The PDK used here is ASAP7 with modified .lib files: the timing, capacitance and power values were changed, while the .lef, .gds and wire RC files are unchanged. All results below are for the modified .lib, and differ from what the original PDK gives.

**src/rtl/cdiv_n_pkg.sv**
```systemverilog
// cdiv_n_pkg: shared state encodings and constants for the programmable clock divider
package cdiv_n_pkg;

    typedef enum logic [1:0] {
        IDLE  = 2'd0,
        RUN   = 2'd1,
        DRAIN = 2'd2
    } state_t;

    localparam int MIN_DIV = 2;

endpackage

```
**src/rtl/cdiv_n_if.sv**
```systemverilog
// cdiv_n_if: control and status bundle between a divider client and cdiv_n
interface cdiv_n_if #(
    parameter int DIV_W = 8
);

    logic             en;
    logic [DIV_W-1:0] div;
    logic             cout;
    logic             tick;
    logic             busy;
    logic [DIV_W-1:0] div_act;

    modport master (output en, div, input cout, tick, busy, div_act);
    modport slave  (input en, div, output cout, tick, busy, div_act);

endinterface

```
**src/rtl/cdiv_n.sv**
```systemverilog
// cdiv_n: programmable divide-by-N clock divider with period-aligned divisor updates and glitch-free stop
module cdiv_n
    import cdiv_n_pkg::*;
#(
    parameter int DIV_W       = 8,
    parameter int DIV_DEFAULT = 2
) (
    input logic     cin,
    input logic     rstn,
    cdiv_n_if.slave bus
);

    localparam logic [DIV_W-1:0] DIV_RST = DIV_W'((DIV_DEFAULT < MIN_DIV) ? MIN_DIV : DIV_DEFAULT);

    state_t           state, state_n;
    logic [DIV_W-1:0] cnt, cnt_n;
    logic [DIV_W-1:0] div_act, div_act_n;
    logic             cout, cout_n;
    logic             tick, tick_n;
    logic             busy, busy_n;
    logic [DIV_W:0]   h, cnt_inc;
    logic [DIV_W-1:0] div_clamp;
    logic             last;

    assign bus.cout    = cout;
    assign bus.tick    = tick;
    assign bus.busy    = busy;
    assign bus.div_act = div_act;

    // register state and all outputs; reset is asynchronous so it works without a running clock
    always_ff @(posedge cin or negedge rstn) begin
        if (!rstn) begin
            state   <= IDLE;
            cnt     <= '0;
            div_act <= DIV_RST;
            cout    <= 1'b0;
            tick    <= 1'b0;
            busy    <= 1'b0;
        end else begin
            state   <= state_n;
            cnt     <= cnt_n;
            div_act <= div_act_n;
            cout    <= cout_n;
            tick    <= tick_n;
            busy    <= busy_n;
        end
    end

    // next state: a new period (and new divisor) only starts from IDLE or at the last count of a period
    always_comb begin
        h         = ({1'b0, div_act} + (DIV_W+1)'(1)) >> 1;
        cnt_inc   = {1'b0, cnt} + (DIV_W+1)'(1);
        div_clamp = (bus.div < DIV_W'(MIN_DIV)) ? DIV_W'(MIN_DIV) : bus.div;
        last      = cnt == div_act - DIV_W'(1);
        state_n   = state;
        cnt_n     = '0;
        div_act_n = div_act;
        cout_n    = 1'b0;
        tick_n    = 1'b0;
        if (state == IDLE || last) begin
            if (bus.en) begin
                state_n   = RUN;
                div_act_n = div_clamp;
                cout_n    = 1'b1;
                tick_n    = 1'b1;
            end else begin
                state_n   = IDLE;
            end
        end else begin
            state_n = bus.en ? RUN : DRAIN;
            cnt_n   = cnt_inc[DIV_W-1:0];
            cout_n  = cnt_inc < h;
        end
        busy_n = state_n != IDLE;
    end

endmodule

```
**src/flat_wrapper.sv**
```systemverilog
// flat-port wrapper written by rule: the top's interface ports become plain ports
module cdiv_n_flat import cdiv_n_pkg::*;
#(
    parameter int DIV_W       = 8,
    parameter int DIV_DEFAULT = 2
)
  (cin, rstn, bus_en, bus_div, bus_cout, bus_tick, bus_busy, bus_div_act);
  cdiv_n_if #(.DIV_W(DIV_W)) bus_i ();
  input logic cin;
  input logic rstn;
  input wire logic [$bits(bus_i.en)-1:0] bus_en;
  input wire logic [$bits(bus_i.div)-1:0] bus_div;
  output wire logic [$bits(bus_i.cout)-1:0] bus_cout;
  output wire logic [$bits(bus_i.tick)-1:0] bus_tick;
  output wire logic [$bits(bus_i.busy)-1:0] bus_busy;
  output wire logic [$bits(bus_i.div_act)-1:0] bus_div_act;
  assign bus_i.en = bus_en;
  assign bus_i.div = bus_div;
  assign bus_cout = bus_i.cout;
  assign bus_tick = bus_i.tick;
  assign bus_busy = bus_i.busy;
  assign bus_div_act = bus_i.div_act;
  cdiv_n #(.DIV_W(DIV_W), .DIV_DEFAULT(DIV_DEFAULT)) u_core (.cin(cin), .rstn(rstn), .bus(bus_i));
endmodule
```
**config.mk**
```make
export PLATFORM = asap7
export DESIGN_NAME = cdiv_n_flat
export DESIGN_NICKNAME = d
export VERILOG_FILES = /design/src/rtl/cdiv_n_pkg.sv /design/src/rtl/cdiv_n_if.sv /design/src/rtl/cdiv_n.sv /design/src/flat_wrapper.sv
export SDC_FILE = /design/constraint.sdc
export NUM_CORES = 1
export LEC_CHECK = 0
export ABC_AREA = 1
export BUFFER_PORTS_ARGS = -buffer_cell BUFx2_ASAP7_75t_R
export CORE_ASPECT_RATIO = 1.25
export CORE_MARGIN = 2.5
export CORE_UTILIZATION = 40
export CORNER = TC
export DETAILED_ROUTE_END_ITERATION = 8
export MAX_ROUTING_LAYER = M5
export PLACE_DENSITY = 0.7
export REMOVE_ABC_BUFFERS = 1
export SYNTH_ARGS = -nofsm -noshare
export SYNTH_HDL_FRONTEND = slang
export SYNTH_SLANG_ARGS = --single-unit
export TC_NLDM_LIB_FILES = /design/modified/asap7sc7p5t_AO_RVT_TT_nldm_211120.lib /design/modified/asap7sc7p5t_INVBUF_RVT_TT_nldm_220122.lib /design/modified/asap7sc7p5t_OA_RVT_TT_nldm_211120.lib /design/modified/asap7sc7p5t_SIMPLE_RVT_TT_nldm_211120.lib /design/modified/asap7sc7p5t_SEQ_RVT_TT_nldm_220123.lib
```
**constraint.sdc**
```tcl
# times in ps, capacitances in fF
create_clock -name cin -period 410 [get_ports cin]
set_input_delay 41 -clock cin [delete_from_list [all_inputs] [get_ports cin]]
set_output_delay 41 -clock cin [all_outputs]
set_load 1 [all_outputs]
```
**asap7_excerpts/config.mk**
```make
# Excerpt of asap7/config.mk
# A value set with ?= is a default, which the design's own settings replace.
export DONT_USE_CELLS          = *x1p*_ASAP7* *xp*_ASAP7*
export DONT_USE_CELLS          += SDF* ICG*
export PLACE_DENSITY ?= 0.60
export MIN_ROUTING_LAYER       ?= M2
export MIN_CLK_ROUTING_LAYER   ?= M4
export MAX_ROUTING_LAYER       ?= M7
```
**asap7_excerpts/tech.lef**
```lef
# Excerpt of asap7/lef/asap7_tech_1x_201209.lef
LAYER M2
  TYPE ROUTING ;
  DIRECTION HORIZONTAL ;
  WIDTH 0.018 ;
  PITCH 0.045 0.036 ;
END M2
LAYER M3
  TYPE ROUTING ;
  DIRECTION VERTICAL ;
  PITCH 0.036 ;
  WIDTH 0.018 ;
END M3
LAYER M4
  TYPE ROUTING ;
  DIRECTION HORIZONTAL ;
  PITCH 0.048 ;
  WIDTH 0.024 ;
END M4
LAYER M5
  TYPE ROUTING ;
  DIRECTION VERTICAL ;
  PITCH 0.048 ;
  WIDTH 0.024 ;
END M5
LAYER M6
  TYPE ROUTING ;
  DIRECTION HORIZONTAL ;
  PITCH 0.064 ;
  WIDTH 0.032 ;
END M6
LAYER M7
  TYPE ROUTING ;
  DIRECTION VERTICAL ;
  PITCH 0.064 ;
  WIDTH 0.032 ;
  TYPE ROUTING ;
  DIRECTION VERTICAL ;
END M7
# Excerpt of asap7/lef/asap7sc7p5t_28_R_1x_220121a.lef
SITE asap7sc7p5t
  CLASS CORE ;
  SIZE 0.054 BY 0.270 ;
END asap7sc7p5t
```
**asap7_excerpts/setRC.tcl**
```tcl
# Excerpt of asap7/setRC.tcl
# Resistance in kohm and capacitance in fF, per um of wire. Final timing uses extracted values instead.
set_layer_rc -layer M2 -resistance 4.62311E-02 -capacitance 1.84542E-01
set_layer_rc -layer M3 -resistance 3.63251E-02 -capacitance 1.53955E-01
set_layer_rc -layer M4 -resistance 2.03083E-02 -capacitance 1.89434E-01
set_layer_rc -layer M5 -resistance 1.93005E-02 -capacitance 1.71593E-01
set_layer_rc -layer M6 -resistance 1.18619E-02 -capacitance 1.76146E-01
set_layer_rc -layer M7 -resistance 1.25311E-02 -capacitance 1.47030E-01
set_wire_rc -signal -resistance 3.23151E-02 -capacitance 1.73323E-01
set_wire_rc -clock -resistance 5.13971E-02 -capacitance 1.44549E-01
```
**asap7_excerpts/modified/cells.lib**
```liberty
/* modified .lib (not the original values) */
/* Excerpt of the modified library that the flow read. Cells: for some kinds of gate, the type with
   the most instances after synthesis of run 1. Some cells of the worst setup path after synthesis
   of run 1 are included. Delay tables are given for some arcs of that path, cut to the rows and
   columns near its slews and loads. Of an arc's conditions, only those that set its delay on the
   path are kept. The other tables are samples, cut to their first index points. All files have the
   units and conditions of the first. Other cells, attributes and tables are omitted. */
/* /design/modified/asap7sc7p5t_AO_RVT_TT_nldm_211120.lib (modified) */
library (asap7sc7p5t_AO_RVT_TT_nldm_211120) {
  delay_model : table_lookup;
  capacitive_load_unit (1,ff);
  leakage_power_unit : "1pW";
  time_unit : "1ps";
  voltage_unit : "1V";
  nom_voltage : 0.7;
  lu_table_template (delay_template_7x7_x1) {
    variable_1 : input_net_transition;
    variable_2 : total_output_net_capacitance;
  }
  cell (AO21x1_ASAP7_75t_R) {
    area : 0.08748;
    leakage_power () {
      value : 133.466;
    }
    pin (Y) {
      direction : output;
      function : "(A1 * A2) + (B)";
    }
    pin (A1) {
      direction : input;
      capacitance : 0.578266;
    }
    pin (A2) {
      direction : input;
      capacitance : 0.592821;
    }
    pin (B) {
      direction : input;
      capacitance : 0.593566;
    }
  }
  cell (AOI21x1_ASAP7_75t_R) {
    area : 0.11664;
    pin (Y) {
      direction : output;
      function : "(!A1 * !B) + (!A2 * !B)";
      timing () {
        related_pin : "A2";
        timing_sense : negative_unate;
        timing_type : combinational;
        cell_fall (delay_template_7x7_x1) {
          index_1 ("10, 20");
          index_2 ("0.72, 1.44, 2.88");
          values ( \
            "5.05375, 6.23795, 8.56061", \
            "6.14034, 7.48238, 9.91245" \
          );
        }
      }
    }
    pin (A1) {
      direction : input;
      capacitance : 1.15702;
    }
    pin (A2) {
      direction : input;
      capacitance : 1.00182;
    }
    pin (B) {
      direction : input;
      capacitance : 1.17974;
    }
  }
}
/* /design/modified/asap7sc7p5t_INVBUF_RVT_TT_nldm_220122.lib (modified) */
library (asap7sc7p5t_INVBUF_RVT_TT_nldm_211120) {
  lu_table_template (delay_template_7x7_x1) {
    variable_1 : input_net_transition;
    variable_2 : total_output_net_capacitance;
  }
  power_lut_template (power_template_7x7_x1) {
    variable_1 : input_transition_time;
    variable_2 : total_output_net_capacitance;
  }
  cell (BUFx2_ASAP7_75t_R) {
    area : 0.0729;
    leakage_power () {
      value : 121.419;
    }
    pin (Y) {
      direction : output;
      function : "A";
    }
    pin (A) {
      direction : input;
      capacitance : 0.598392;
    }
  }
  cell (BUFx6f_ASAP7_75t_R) {
    area : 0.1458;
    pin (Y) {
      direction : output;
      function : "A";
      timing () {
        related_pin : "A";
        timing_sense : positive_unate;
        timing_type : combinational;
        cell_rise (delay_template_7x7_x1) {
          index_1 ("10, 20");
          index_2 ("5.76, 11.52");
          values ( \
            "11.1135, 13.626", \
            "13.058, 15.5601" \
          );
        }
      }
    }
    pin (A) {
      direction : input;
      capacitance : 1.34721;
    }
  }
  cell (INVx1_ASAP7_75t_R) {
    area : 0.04374;
    leakage_power () {
      value : 32.23;
    }
    pin (Y) {
      direction : output;
      function : "!A";
      timing () {
        related_pin : "A";
        timing_sense : negative_unate;
        timing_type : combinational;
        cell_rise (delay_template_7x7_x1) {
          index_1 ("5, 10, 20");
          index_2 ("0.72, 1.44, 2.88");
          values ( \
            "5.04222, 7.18411, 11.3701", \
            "6.35053, 8.47961, 12.6384", \
            "8.46304, 11.1461, 15.4502" \
          );
        }
      }
      internal_power () {
        related_pin : "A";
        rise_power (power_template_7x7_x1) {
          index_1 ("5, 10, 20");
          index_2 ("0.72, 1.44, 2.88");
          values ( \
            "0.139812, 0.143471, 0.145942", \
            "0.133673, 0.137124, 0.138181", \
            "0.13152, 0.133701, 0.138038" \
          );
        }
      }
    }
    pin (A) {
      direction : input;
      capacitance : 0.849301;
    }
  }
}
/* /design/modified/asap7sc7p5t_OA_RVT_TT_nldm_211120.lib (modified) */
library (asap7sc7p5t_OA_RVT_TT_nldm_211120) {
  lu_table_template (delay_template_7x7_x1) {
    variable_1 : input_net_transition;
    variable_2 : total_output_net_capacitance;
  }
  power_lut_template (power_template_7x7_x1) {
    variable_1 : input_transition_time;
    variable_2 : total_output_net_capacitance;
  }
  cell (OA31x2_ASAP7_75t_R) {
    area : 0.2187;
    pin (Y) {
      direction : output;
      function : "(A1 * B1) + (A2 * B1) + (A3 * B1)";
      timing () {
        related_pin : "A2";
        timing_sense : positive_unate;
        timing_type : combinational;
        cell_rise (delay_template_7x7_x1) {
          index_1 ("20, 40");
          index_2 ("2.88, 5.76, 11.52, 23.04");
          values ( \
            "17.2078, 20.5401, 26.5467, 38.0899", \
            "20.2811, 23.619, 29.6183, 41.1728" \
          );
        }
      }
    }
    pin (A1) {
      direction : input;
      capacitance : 0.828851;
    }
    pin (A2) {
      direction : input;
      capacitance : 0.833138;
    }
    pin (A3) {
      direction : input;
      capacitance : 0.999822;
    }
    pin (B1) {
      direction : input;
      capacitance : 0.471692;
    }
  }
  cell (OAI21x1_ASAP7_75t_R) {
    area : 0.11664;
    leakage_power () {
      value : 119.072;
    }
    pin (Y) {
      direction : output;
      function : "(!A1 * !A2) + (!B)";
      internal_power () {
        related_pin : "B";
        when : "(!A1 * A2)";
        rise_power (power_template_7x7_x1) {
          index_1 ("5, 10");
          index_2 ("0.72, 1.44, 2.88");
          values ( \
            "0.227811, 0.230258, 0.234189", \
            "0.221175, 0.225606, 0.227217" \
          );
        }
      }
    }
    pin (A1) {
      direction : input;
      capacitance : 1.04566;
    }
    pin (A2) {
      direction : input;
      capacitance : 0.895347;
    }
    pin (B) {
      direction : input;
      capacitance : 1.17565;
    }
  }
}
/* /design/modified/asap7sc7p5t_SIMPLE_RVT_TT_nldm_211120.lib (modified) */
library (asap7sc7p5t_SIMPLE_RVT_TT_nldm_211120) {
  lu_table_template (delay_template_7x7_x1) {
    variable_1 : input_net_transition;
    variable_2 : total_output_net_capacitance;
  }
  cell (AND2x2_ASAP7_75t_R) {
    area : 0.08748;
    leakage_power () {
      value : 119.829;
    }
    pin (Y) {
      direction : output;
      function : "(A * B)";
    }
    pin (A) {
      direction : input;
      capacitance : 0.647657;
    }
    pin (B) {
      direction : input;
      capacitance : 0.705271;
    }
  }
  cell (AND2x4_ASAP7_75t_R) {
    area : 0.1458;
    pin (Y) {
      direction : output;
      function : "(A * B)";
      timing () {
        related_pin : "B";
        timing_sense : positive_unate;
        timing_type : combinational;
        cell_rise (delay_template_7x7_x1) {
          index_1 ("10, 20");
          index_2 ("2.88, 5.76");
          values ( \
            "17.1521, 20.1952", \
            "19.8705, 22.906" \
          );
        }
      }
    }
    pin (A) {
      direction : input;
      capacitance : 1.37058;
    }
    pin (B) {
      direction : input;
      capacitance : 1.3218;
    }
  }
  cell (NAND2x1_ASAP7_75t_R) {
    area : 0.08748;
    leakage_power () {
      value : 89.4108;
    }
    pin (Y) {
      direction : output;
      function : "(!A) + (!B)";
      timing () {
        related_pin : "B";
        timing_sense : negative_unate;
        timing_type : combinational;
        cell_rise (delay_template_7x7_x1) {
          index_1 ("10, 20, 40");
          index_2 ("0.72, 1.44, 2.88");
          values ( \
            "8.53608, 11.0616, 15.9955", \
            "11.1791, 14.0951, 19.0273", \
            "14.9318, 18.9103, 25.1044" \
          );
        }
      }
    }
    pin (A) {
      direction : input;
      capacitance : 1.29714;
    }
    pin (B) {
      direction : input;
      capacitance : 1.29733;
    }
  }
  cell (NOR2x1_ASAP7_75t_R) {
    area : 0.08748;
    leakage_power () {
      value : 95.1928;
    }
    pin (Y) {
      direction : output;
      function : "(!A * !B)";
    }
    pin (A) {
      direction : input;
      capacitance : 1.34182;
    }
    pin (B) {
      direction : input;
      capacitance : 1.36302;
    }
  }
  cell (NOR2x2_ASAP7_75t_R) {
    area : 0.1458;
    pin (Y) {
      direction : output;
      function : "(!A * !B)";
      timing () {
        related_pin : "B";
        timing_sense : negative_unate;
        timing_type : combinational;
        cell_fall (delay_template_7x7_x1) {
          index_1 ("10, 20, 40");
          index_2 ("2.88, 5.76");
          values ( \
            "9.41998, 13.3653", \
            "12.1055, 16.2134", \
            "15.9906, 21.3377" \
          );
        }
      }
    }
    pin (A) {
      direction : input;
      capacitance : 2.58726;
    }
    pin (B) {
      direction : input;
      capacitance : 2.74811;
    }
  }
  cell (OR3x1_ASAP7_75t_R) {
    area : 0.08748;
    leakage_power () {
      value : 76.0656;
    }
    pin (Y) {
      direction : output;
      function : "(A) + (B) + (C)";
      timing () {
        related_pin : "A";
        timing_sense : positive_unate;
        timing_type : combinational;
        cell_rise (delay_template_7x7_x1) {
          index_1 ("5, 10, 20");
          index_2 ("0.72, 1.44, 2.88");
          values ( \
            "10.1116, 12.4374, 16.8573", \
            "11.3851, 13.7065, 18.1334", \
            "13.5701, 15.8971, 20.3289" \
          );
        }
      }
    }
    pin (A) {
      direction : input;
      capacitance : 0.573764;
    }
    pin (B) {
      direction : input;
      capacitance : 0.53647;
    }
    pin (C) {
      direction : input;
      capacitance : 0.536748;
    }
  }
  cell (TIEHIx1_ASAP7_75t_R) {
    area : 0.04374;
    leakage_power () {
      value : 1.03466;
    }
    pin (H) {
      direction : output;
      function : "1";
    }
  }
  cell (XOR2x1_ASAP7_75t_R) {
    area : 0.17496;
    pin (Y) {
      direction : output;
      function : "(A * !B) + (!A * B)";
      timing () {
        related_pin : "A";
        timing_sense : negative_unate;
        timing_type : combinational;
        when : "B";
        cell_rise (delay_template_7x7_x1) {
          index_1 ("20, 40");
          index_2 ("0.72, 1.44");
          values ( \
            "13.1648, 15.9646", \
            "16.3121, 19.7359" \
          );
        }
      }
    }
    pin (A) {
      direction : input;
      capacitance : 1.519;
    }
    pin (B) {
      direction : input;
      capacitance : 1.52258;
    }
  }
  cell (XOR2x2_ASAP7_75t_R) {
    area : 0.16038;
    leakage_power () {
      value : 284.761;
    }
    pin (Y) {
      direction : output;
      function : "(A * !B) + (!A * B)";
    }
    pin (A) {
      direction : input;
      capacitance : 0.920837;
    }
    pin (B) {
      direction : input;
      capacitance : 0.972031;
    }
  }
}
/* /design/modified/asap7sc7p5t_SEQ_RVT_TT_nldm_220123.lib (modified) */
library (asap7sc7p5t_SEQ_RVT_TT_nldm_220123) {
  lu_table_template (delay_template_7x7) {
    variable_1 : input_net_transition;
    variable_2 : total_output_net_capacitance;
  }
  power_lut_template (passive_power_template_7x1) {
    variable_1 : input_transition_time;
  }
  cell (DFFASRHQNx1_ASAP7_75t_R) {
    area : 0.37908;
    leakage_power () {
      value : 360.694;
    }
    pin (QN) {
      direction : output;
      function : "IQN";
      timing () {
        related_pin : "CLK";
        timing_sense : non_unate;
        timing_type : rising_edge;
        cell_fall (delay_template_7x7) {
          index_1 ("5, 10");
          index_2 ("2.88, 5.76, 11.52");
          values ( \
            "64.5275, 77.4195, 98.1696", \
            "66.1876, 79.0795, 99.8342" \
          );
        }
      }
    }
    pin (CLK) {
      direction : input;
      capacitance : 0.490673;
      internal_power () {
        when : "(!D * !RESETN * !SETN * !QN)";
        rise_power (passive_power_template_7x1) {
          index_1 ("5, 10");
          values ( \
            "0.213611, 0.211286" \
          );
        }
      }
    }
    pin (D) {
      direction : input;
      capacitance : 0.59538;
    }
    pin (RESETN) {
      direction : input;
      capacitance : 0.784177;
    }
    pin (SETN) {
      direction : input;
      capacitance : 1.14422;
    }
    ff (IQN,IQNN) {
      clear : "!SETN";
      clocked_on : "CLK";
      next_state : "!D";
      preset : "!RESETN";
    }
  }
}
```
# results with the modified .lib
# Word level (Yosys, flattened, before mapping)
# Cells that the tools add are included.
[word_totals]
register_bits = 21
out_inout_bits = 11
[classes]
n_reduce_logical = 4
n_mux = 8
n_lt_le_gt_ge = 2
eq_ne = 1
n_addsub = 3
[ops]
columns = ["cell", "count"]
rows = [
  ["$add 8x1->9 const B", 2],
  ["$mux 8", 2],
  ["$lt 9x8->1", 1],
  ["$eq 8x8->1", 1],
  ["$lt 8x2->1 const B", 1],
  ["$sub 8x1->8 const B", 1],
  ["$mux 1", 4],
  ["$mux 2", 2],
  ["$logic_not 2->1", 1],
  ["$reduce_and 2->1", 1],
  ["$reduce_bool 2->1", 1],
  ["$logic_or 1x1->1", 1],
]

# Logic depth before layout (Yosys ltp)
# Gate-level depths: netlist of run 1.
[logic_depth]
depth_word = 5
ltp_mapped = 11
depth_no_buf = 10

# Worst setup path before layout of run 1
# No wires, ideal clock.
[synth_timing]
path_kind = "flip-flop to flip-flop"
from = "register u_core.div_act[3] (netlist: u_core.bus.div_act[3])"
to = "register u_core.cnt[4]"
t_required_ps = 392.4
t_arrival_ps = 209.9
path_stages_with_launch = 9
period_less_slack_ps = 227.5
path_slack_ps = 182.5
path_cell_list = "DFFASRHQNx1 > NAND2x2 > NOR2x2 > XOR2x1 > AOI21x1 > NAND2x1 > OA31x2 > BUFx6f > AND2x4"
[synth_via]
elab_chain_cells = 4
[synth_lines]
columns = ["element", "line", "text"]
rows = [
  ["start: declaration", "cdiv_n.sv:17", "logic [DIV_W-1:0] div_act, div_act_n;"],
  ["start signal: assignment", "cdiv_n.sv:42", "div_act <= div_act_n;"],
  ["$sub 8x1->8", "cdiv_n.sv:54", "last = cnt == div_act - DIV_W'(1);"],
  ["$eq 8x8->1", "cdiv_n.sv:54", ""],
  ["$logic_or 1x1->1", "cdiv_n.sv:60", "if (state == IDLE || last) begin"],
  ["$mux 8", "cdiv_n.sv:60", ""],
  ["named net u_core.cnt_n[4]", "cdiv_n.sv:16", "logic [DIV_W-1:0] cnt, cnt_n;"],
  ["end signal: assignment", "cdiv_n.sv:41", "cnt <= cnt_n;"],
  ["end: declaration", "cdiv_n.sv:16", ""],
]
# The timed path passes the listed nets, and every way through them passes these cells.
# A chain may end at the register's enable or synchronous reset.

# Worst setup path in the final report of run 1
[layout_timing]
from = "register u_core.div_act[0] (netlist: u_core.bus.div_act[0])"
to = "register u_core.busy (netlist: u_core.bus.busy)"
[layout_via]
elab_chain_cells = 5
[layout_lines]
columns = ["element", "line", "text"]
rows = [
  ["$sub 8x1->8", "cdiv_n.sv:54", ""],
  ["$eq 8x8->1", "cdiv_n.sv:54", ""],
  ["$logic_or 1x1->1", "cdiv_n.sv:60", ""],
  ["$mux 2", "cdiv_n.sv:60", ""],
  ["$reduce_bool 2->1", "cdiv_n.sv:74", "busy_n = state_n != IDLE;"],
  ["named net u_core.busy_n", "cdiv_n.sv:20", "logic busy, busy_n;"],
  ["end signal: assignment", "cdiv_n.sv:45", "busy <= busy_n;"],
  ["end: declaration", "cdiv_n.sv:20", ""],
]
# The timed path passes the listed nets, and every way through them passes these cells.

# Cells and area after synthesis of run 1, for the excerpt's cell types
[synth_cells_by_type]
columns = ["cell_type", "count", "total_area_um2"]
rows = [
  ["INVx1", 34, 1.487],
  ["OAI21x1", 31, 3.616],
  ["DFFASRHQNx1", 21, 7.961],
  ["NAND2x1", 16, 1.400],
  ["NOR2x1", 13, 1.137],
  ["AND2x2", 12, 1.050],
  ["AO21x1", 10, 0.875],
  ["AOI21x1", 7, 0.816],
  ["XOR2x2", 5, 0.802],
  ["OR3x1", 5, 0.437],
  ["BUFx2", 4, 0.292],
  ["BUFx6f", 3, 0.437],
  ["NOR2x2", 3, 0.437],
  ["OA31x2", 1, 0.219],
  ["XOR2x1", 1, 0.175],
  ["AND2x4", 1, 0.146],
  ["TIEHIx1", 1, 0.044],
  ["other types (12)", 29, 3.980],
  ["all cells", 197, 25.311],
]

# Cell delays on the worst setup path before layout of run 1
# No wires, ideal clock.
[synth_path_start]
path_kind = "flip-flop to flip-flop"
launch_clock_arrival_ps = 0.0
[synth_path_arcs]
columns = ["cell_type", "pins", "edge_in_out", "input_transition_ps", "fanout", "output_load_fF", "cell_delay_ps", "out_arrival_ps"]
rows = [
  ["DFFASRHQNx1", "CLK->QN", "rise->fall", 0.0, 3, 4.88, 71.8, 71.8],
  ["NAND2x2", "B->Y", "fall->rise", 48.8, 5, 7.43, 30.4, 102.2],
  ["NOR2x2", "B->Y", "rise->fall", 37.1, 4, 4.27, 17.9, 120.1],
  ["XOR2x1", "A->Y", "fall->rise", 21.6, 1, 1.00, 14.5, 134.6],
  ["AOI21x1", "A2->Y", "rise->fall", 16.9, 1, 1.30, 6.8, 141.5],
  ["NAND2x1", "B->Y", "fall->rise", 10.2, 2, 2.58, 15.0, 156.5],
  ["OA31x2", "A2->Y", "rise->rise", 25.3, 8, 7.21, 22.9, 179.4],
  ["BUFx6f", "A->Y", "rise->rise", 18.9, 10, 11.15, 15.2, 194.6],
  ["AND2x4", "B->Y", "rise->rise", 12.2, 1, 0.60, 15.3, 209.9],
]
[synth_path_end]
t_arrival_ps = 209.9
t_required_ps = 392.4
path_slack_ps = 182.5

# results with the modified .lib
==> results.json, run 1 <==
{
  "status": "finished, final reports clean",
  "drtIter0Drc": 22,
  "m3_usage": 0.0753,
  "grt_max_degree": 22,
  "numPortBuffers": 21,
  "ant_nets": 0,
  "use_m2": 0.0594,
  "finalPower_w": 0.000247,
  "r2r_slack_ps": 121,
  "ys_seq_elements": 21,
  "ys_seq_area_frac": 0.315,
  "post-route-drc-count": 0,
  "fin_setup_tns_ps": 0,
  "rsz0062_at_grt": "no",
  "cp.arrival_ps": 301,
  "first_global_vias": 1676,
  "clock_latency_ps": 29,
  "path_clk_slew_ps": 25,
  "setup_viol": 0,
  "finClkSkew_ps": 3.22,
  "avgRoutedWirePerCell_um": 1.53,
  "area_growth_pct": 15.3,
  "synth.top_cells.by_area": "DFFASRHQNx1 (31%), OAI21x1 (14%), INVx1 (5.9%), NAND2x1 (5.5%), NOR2x1 (4.5%)",
  "synth_area_leader_cell": "DFFASRHQNx1",
  "grt.overflow.total": 0,
  "io_pins": 22,
  "fin_nets": 246,
  "fill_cells": 365,
  "max-slew-margin-rel": 0.663,
  "crit_path_end_kind": "register",
  "switching_share": 0.550,
  "power_frac_seq": 0.322,
  "cts_buffers": 3,
  "tritoncts": "done",
  "cpMaxStageDelayCell": "DFFASRHQNx1",
  "hold_viol": 0,
  "register_area_um2": 7.96,
  "fp.dieArea_um2": 168,
  "cp.required_ps": 422,
  "p_int_w": 0.000111,
  "fmax_ghz": 3.46,
  "r2r-end": "u_core.bus.busy$_DFF_PN0_",
  "yosys_most_used_dff": "DFFASRHQNx1",
  "post_route_cells_drive_above_1_share": 0.244,
  "combinationalPowerShare": 0.535,
  "drt_first_pass_iters": 4,
  "dieWidth_um": 12.1,
  "synth.avg_cell_area_um2": 0.128,
  "p_switching_w": 0.000136,
  "drt_wl_total_um": 457,
  "slew_violations": 0,
  "synth.most_common_cell": "INVx1",
  "grt_pass1_wl_um": 754,
  "synth_area_um2": 25.3,
  "cts.sinks": 21,
  "htree_num_levels": 1,
  "use_m4": 0.0180,
  "tightest_slew_ps": 108,
  "cp-start-kind": "register",
  "num_rows": 32,
  "async_flop_share": 1.00,
  "initial_core_util": 0.414,
  "ctsLongestPathBuffers": 2,
  "drv_cap": 0,
  "hold_buffers": 0,
  "cpMostUsedCell": "NAND2x1",
  "synth_top_area_frac": 0.315,
  "post-dp-hpwl_um": 387,
  "die_h_um": 13.9,
  "vias_per_cell": 5.46,
  "gp_congestion": 0.532,
  "vias": 1627,
  "cts_resized": 0,
  "multiInputGateArea_um2": 14.9,
  "cts-root-buf": "BUFx2",
  "netlist_instances": 197,
  "r2r_start": "u_core.bus.div_act[0]$_DFFE_PN0P_",
  "reg2regPathDepth": 8,
  "grt_usage": 0.0441,
  "coreArea_um2": 61.1,
  "crit_chain": "NAND2x2, NOR2x2, XOR2x1, AOI21x1, NAND2x1, OA31x2, INVx2, NAND2x1",
  "p_clk_frac": 0.143,
  "crit_fanout": 17,
  "path_class": "register to register",
  "gr-max-usage-layer": "M3",
  "timing.final.crit_share": 0.706,
  "slowest_delay_ps": 98,
  "synth_common_cells": "INVx1 (34), OAI21x1 (31), DFFASRHQNx1 (21)",
  "synth_warnings": 1,
  "peakVddDrop_uv": 1480,
  "leakage_nw": 17.9,
  "worstSetupStartpoint": "u_core.bus.div_act[0]$_DFFE_PN0P_",
  "ys_types": 29,
  "post-route-min-period_ps": 289,
  "post-cts-setup-buffers": 0,
  "p_per_area_mw_per_mm2": 8480,
  "n_antenna_cell": 0,
  "worstHoldPathType": "input pin to asynchronous set/reset pin"
}
## state kept, by name (all words and copies together) (netlist names)
| name | count |
|---|---|
| u_core.bus.busy | 1 |
| u_core.bus.cout | 1 |
| u_core.bus.div_act | 8 |
| u_core.bus.tick | 1 |
| u_core.cnt | 8 |
| u_core.state | 2 |
## power groups by stage
| stage | sequential, W | clock [W] | combinational [W] |
|---|---|---|---|
| floorplan | 0.0000779 | 0 | 0.000114 |
| finish | 0.0000797 | 0.0000353 | 0.000133 |
| global placement | 0.0000805 | 0 | 0.000133 |
| detailed placement | 0.0000810 | 0 | 0.000134 |
| CTS | 0.0000798 | 0.0000358 | 0.000134 |
| global route | 0.0000810 | 0.0000373 | 0.000142 |
## worst max path at each step
| stage | cells past startpoint | to | slack [ps] |
|---|---|---|---|
| after floorplan | 8 | u_core.bus.busy$_DFF_PN0_ | 135 |
| after global placement | 8 | u_core.bus.busy$_DFF_PN0_ | 119 |
| after detailed placement | 8 | u_core.bus.busy$_DFF_PN0_ | 117 |
| after CTS | 8 | u_core.bus.busy$_DFF_PN0_ | 120 |
| after global routing | 8 | u_core.bus.busy$_DFF_PN0_ | 111 |
| final | 8 | u_core.bus.busy$_DFF_PN0_ | 121 |
## routing by layer
metal  vias to the layer above  wire (um)
M1                         685          -
M2                         890        152
M3                          40        244
M4                          12         45
M5                           0         14
M6                           0          0
M7                           -          0
## cell usage in the layout (no fill, tap or decap), drive strengths merged, types with 2 or more instances in the layout
| cell type | instances |
|---|---|
| NAND2 | 19 |
| NOR2 | 16 |
| AOI211 | 6 |
| DFFASRHQN | 21 |
| TIEHI | 21 |
| OAI21 | 31 |
| OR3 | 5 |
| NAND3 | 4 |
| INV | 36 |
| AOI21 | 7 |
| AND2 | 13 |
| OAI22 | 2 |
| BUF | 25 |
| NOR3 | 3 |
| XOR2 | 6 |
| OA21 | 4 |
| AO21 | 10 |
## worst max-delay path, delay by kind of cell, from the launching register on
family	cells	cell delay (ps)
xor gates and xnor gates	1	16
buffers and inverters	1	16
AOI/OAI and AO/OA	2	43
and+or+nand+nor	4	95
DFF	1	98
## stage by stage
stage               cells  worst slack, ps  instance area [um^2]  utilization  hold slack, ps
finish                298              121                  29.2        0.478            6.38
global route          298              111                  29.2        0.478            6.04
CTS                   298              120                  29.2        0.478            6.59
detailed placement    294              117                  28.8        0.471            43.3
global placement      294              119                  28.8        0.471            43.2
floorplan             209              135                  25.4            -            15.4
## final cells by class
class                   instances  share of cell area
clock buffers                   4              0.0145
inverters                      36              0.0549
multi-input cells             131               0.510
flip-flops and latches         21               0.273
well taps                      64              0.0639
tie cells                      21              0.0315
repair buffers                 21              0.0524
## cell families after synthesis
logic type / count (synthesis) / synth area share
AO/OA/AOI/OAI: 61 / 0.287
XOR/XNOR: 7 / 0.0449
buffers and inverters: 44 / 0.0956
flip-flops: 21 / 0.315
other: 1 / 0.00173
AND/OR/NAND/NOR: 63 / 0.256
Note: power is estimated with default switching activity, not from simulation.
==> run 2: changes to the inputs <==
clock period = 288 ps   (was 410 ps; I/O delays follow)
# results with the modified .lib
==> run 2 against run 1 <==
  * Final cell count up 3.4%
  * Worst hold slack worse by 4.2 ps
  * Combinational power up 64%
  * Non-clock buffer count up 10
  * Critical path depth unchanged
  * Clock skew down 0.64 ps
  * First-iteration DRC count down 59%
  * Setup slack worse by 82 ps
  * Sequential share of layout area down 0.65 points
  * Utilization up 1.2 points
  * Sequential power up 20%
  * Clock-buffer cell count unchanged
  * Critical path type unchanged
  * Critical endpoint is now u_core.state[1]$_DFF_PN0_
  * Highest routed layer unchanged
==> results.json, run 2 (synthesis results as in run 1) <==
{
  "status": "finished, final reports clean",
  "vias": 1702,
  "fill_cells": 349,
  "crit_fanout": 10,
  "htree_num_levels": 1,
  "route.m4.wl_um": 51,
  "drt_first_pass_iters": 2,
  "n_antenna_cell": 0,
  "fp.dieArea_um2": 168,
  "die_h_um": 13.9,
  "p_per_area_mw_per_mm2": 11800,
  "coreArea_um2": 61.1,
  "num_rows": 32,
  "fin_nets": 256,
  "most-common-layout-cells": "INVx1 (34), OAI21x1 (31), BUFx2 (27)",
  "finalPower_w": 0.000353,
  "setup_viol": 0,
  "drtIter0Drc": 9,
  "post-cts-setup-buffers": 0,
  "finClkSkew_ps": 2.58,
  "gp_congestion": 0.541,
  "timing.final.crit_share": 0.866,
  "grt.overflow.total": 0,
  "largest_registers": "u_core.bus.div_act: 8 flops, u_core.cnt: 8 flops, u_core.state: 2 flops",
  "crit_path_end_kind": "register",
  "grt_max_degree": 22,
  "cts-root-buf": "BUFx2",
  "ctsLongestPathBuffers": 2,
  "m2_length_um": 157,
  "r2r_slack_ps": 39,
  "final_area_um2": 29.9,
  "holdPathEnd": "u_core.bus.div_act[2]$_DFFE_PN0P_",
  "min-delay-start": "bus_div[2]",
  "worstSetupStartpoint": "u_core.bus.div_act[3]$_DFFE_PN0P_",
  "cp-start-kind": "register",
  "hold_buffers": 2,
  "fmax_ghz": 4.01,
  "top_layer": "M5",
  "reg2regPathDepth": 8,
  "cts_resized": 0,
  "numPortBuffers": 21,
  "vias_per_cell": 5.53,
  "path_clk_slew_ps": 23,
  "ant_nets": 0,
  "tightest_slew_ps": 83.1,
  "r2r-end": "u_core.state[1]$_DFF_PN0_",
  "post_route_cells_drive_above_1_share": 0.275,
  "post-dp-hpwl_um": 392,
  "max-slew-margin-rel": 0.740,
  "avgRoutedWirePerCell_um": 1.47,
  "area_growth_pct": 18.1,
  "multiInputGateArea_um2": 14.9,
  "m3WireLength_um": 226,
  "dieWidth_um": 12.1,
  "drv_cap": 0,
  "cts.sinks": 21,
  "worstHoldPathType": "input pin to register",
  "cts_buffers": 3,
  "hold_viol": 0,
  "grt_usage": 0.0438,
  "r2r_start": "u_core.bus.div_act[3]$_DFFE_PN0P_",
  "drt_wl_total_um": 452,
  "path_class": "register to register",
  "post-route-drc-count": 0,
  "first_global_vias": 1626,
  "cp.required_ps": 303,
  "layout_commonest_cell": "INVx1",
  "tritoncts": "done",
  "clock_latency_ps": 28,
  "min_path_cells": 3,
  "post-route-min-period_ps": 249,
  "rsz0062_at_grt": "no",
  "slew_violations": 0,
  "register_area_um2": 7.96,
  "fin_setup_tns_ps": 0,
  "initial_core_util": 0.414,
  "postPlaceCellArea_um2": 29.5,
  "peakVddDrop_uv": 2600,
  "leakage_nw": 18.7,
  "io_pins": 22,
  "grt_pass1_wl_um": 739,
  "cp.arrival_ps": 265
}
-- run 2: per-layer routing --
metal / GRT usage / vias up
M1: - / 704
M2: 0.0633 / 926
M3: 0.0688 / 60
M4: 0.0178 / 12
M5: 0.0136 / 0
M6: - / 0
M7: - / -
-- run 2: how the worst max path moves through the flow --
stage	endpoint	slack [ps]	cells after the start
3_5_place_dp	u_core.state[1]$_DFF_PN0_	42	8
2_1_floorplan	u_core.bus.busy$_DFF_PN0_	13	8
3_3_place_gp	u_core.state[1]$_DFF_PN0_	44	8
5_1_grt	u_core.state[1]$_DFF_PN0_	31	8
6_report	u_core.state[1]$_DFF_PN0_	39	8
4_1_cts	u_core.state[1]$_DFF_PN0_	39	8
-- run 2: cell type report --
class                   instances  area share
well taps                      64      0.0624
flip-flops and latches         21       0.266
inverters                      36      0.0536
clock buffers                   4     0.00975
multi-input cells             131       0.498
tie cells                      21      0.0307
repair buffers                 31      0.0795
-- run 2: critical path: stages (launching register included) --
cell and delay [ps]:
DFFASRHQNx1 80, NAND2x2 32, NOR2x2 19, XOR2x1 15
AOI21x1 7, NAND2x1 16, OA31x2 28, BUFx3 19
AND2x2 18
-- run 2: metrics by stage --
| stage | setup slack, ps | hold slack (ps) | utilization | cells |
|---|---|---|---|---|
| floorplan | 12.7 | 3.20 | - | 209 |
| global placement | 43.9 | 30.9 | 0.482 | 302 |
| detailed placement | 41.6 | 30.9 | 0.482 | 302 |
| CTS | 38.6 | 1.63 | 0.489 | 308 |
| global route | 30.7 | 0.897 | 0.489 | 308 |
| finish | 38.7 | 2.13 | 0.489 | 308 |
-- run 2: report_power, final --
group	internal [W]	switching, W
registers	0.0000723	0.0000231
clock network	0.0000116	0.0000287
logic	0.0000741	0.000144
total	0.000158	0.000195
==> run 3: changes to the inputs <==
CORE_ASPECT_RATIO = 0.6   (was 1.25)
# results with the modified .lib
==> run 3 against run 2 <==
  * Critical endpoint is now u_core.bus.busy$_DFF_PN0_
  * Sequential share of layout area increased by 0.61 points
  * Critical path type unchanged
  * Highest routed layer unchanged
  * Non-clock buffer count decreased by 1
  * Worst hold slack improved by 0.44 ps
  * Routed wire length increased by 14%
==> results.json, run 3 (synthesis results as in run 1) <==
{
  "ant_nets": 0,
  "p_per_area_mw_per_mm2": 12100,
  "worstHoldPathType": "input pin to asynchronous set/reset pin",
  "avgRoutedWirePerCell_um": 1.80,
  "grt_usage": 0.0484,
  "io_pins": 22,
  "cts-root-buf": "BUFx2",
  "first_global_vias": 1569,
  "peakVddDrop_uv": 4490,
  "vias_per_cell": 6.17,
  "gp_congestion": 0.633,
  "leakage_nw": 18.6,
  "num_rows": 22,
  "setup_viol": 0,
  "hold_viol": 0,
  "ctsLongestPathBuffers": 2,
  "cts_buffers": 3,
  "vias": 1771,
  "die_h_um": 11.2,
  "path_class": "register to register",
  "hold_ws_ps": 2.57,
  "final_area_um2": 29.2,
  "clock_latency_ps": 29,
  "cp.required_ps": 299,
  "worstSetupStartpoint": "u_core.bus.div_act[3]$_DFFE_PN0P_",
  "largest_registers": "u_core.bus.div_act: 8 flops, u_core.cnt: 8 flops, u_core.state: 2 flops",
  "pre_cts_ws_ps": 32.9,
  "post-route-min-period_ps": 254,
  "n_antenna_cell": 0,
  "post_route_cells_drive_above_1_share": 0.272,
  "drv_cap": 0,
  "area_growth_pct": 15.5,
  "drtIter0Drc": 28,
  "initial_core_util": 0.418,
  "status": "finished, final reports clean",
  "fin_nets": 255,
  "crit_path_end_kind": "register",
  "cp-start-kind": "register",
  "fin_setup_tns_ps": 0,
  "fp.dieArea_um2": 170,
  "r2r_start": "u_core.bus.div_act[3]$_DFFE_PN0P_",
  "crit_fanout": 17,
  "max-slew-margin-rel": 0.721,
  "grt.overflow.total": 0,
  "grt_pass1_wl_um": 800,
  "tritoncts": "done",
  "worst_slack_ps": 34.1,
  "htree_num_levels": 1,
  "post-route-drc-count": 0,
  "post-cts-setup-buffers": 0,
  "layout_commonest_cell": "INVx1",
  "numPortBuffers": 21,
  "drt_first_pass_iters": 3,
  "grt_max_degree": 22,
  "cts.sinks": 21,
  "coreArea_um2": 60.6,
  "post-dp-hpwl_um": 431,
  "rsz0062_at_grt": "no",
  "hold_buffers": 2,
  "fmax_ghz": 3.94,
  "most-common-layout-cells": "INVx1 (34), OAI21x1 (31), BUFx2 (27)",
  "timing.final.crit_share": 0.882,
  "slew_violations": 0,
  "drt_wl_total_um": 516,
  "postPlaceCellArea_um2": 28.8,
  "path_clk_slew_ps": 23,
  "finalPower_w": 0.000354,
  "cp.arrival_ps": 265,
  "tightest_slew_ps": 89.1,
  "finClkSkew_ps": 2.84,
  "cts_resized": 0,
  "dieWidth_um": 15.3
}
[run 3: cell count changes in the layout (fill, tap and decap cells not counted), sizes merged]
| cell | before | now |
|---|---|---|
| BUF | 35 | 34 |
[run 3: worst paths after layout]
kind                       cells after the start  slack, ps                                end
min in group cin                               3          3  u_core.bus.div_act[2]$_DFFE_PN0P_
max in group asynchronous                      2        244  u_core.bus.div_act[1]$_DFFE_PN1P_
min reg2reg                                    4         69  u_core.bus.div_act[5]$_DFFE_PN0P_
max                                            8         34          u_core.bus.busy$_DFF_PN0_
min                                            2          3            u_core.cnt[0]$_DFF_PN0_
max reg2reg                                    8         34          u_core.bus.busy$_DFF_PN0_
[run 3: cell type report]
cell class              count  area [um^2]
clock buffers               4        0.292
fillers                   337         31.4
tie cells                  21        0.919
well taps                  44         1.28
inverters                  36         1.60
flip-flops and latches     21         7.96
repair buffers             30         2.29
multi-input cells         131         14.9
[run 3: routing by layer]
| layer | part of all wire | wire length, um | global-route usage |
|---|---|---|---|
| M6 | 0 | 0 | - |
| M5 | 0.012 | 6 | 0.00408 |
| M7 | 0 | 0 | - |
| M2 | 0.47 | 244 | 0.0975 |
| M4 | 0.14 | 72 | 0.0274 |
| M3 | 0.38 | 194 | 0.0544 |
[run 3: critical path: stages (launching register included)]
cell and delay (ps):
DFFASRHQNx1 80, NAND2x2 32, NOR2x2 19, XOR2x1 16, AOI21x1 7, NAND2x1 16, OA31x2 35, INVx2 17
NAND2x1 11
[run 3: per-stage QoR]
step | utilization | std cells
after floorplan | - | 209
after global placement | 0.475 | 281
after detailed placement | 0.475 | 281
after CTS | 0.482 | 287
after global routing | 0.482 | 287
final | 0.482 | 287
[run 3: power by group]
| part | switching [W] | internal (W) |
|---|---|---|
| Clock | 0.0000276 | 0.0000116 |
| Combinational | 0.000146 | 0.0000721 |
| Sequential | 0.0000248 | 0.0000723 |
| Total | 0.000198 | 0.000156 |
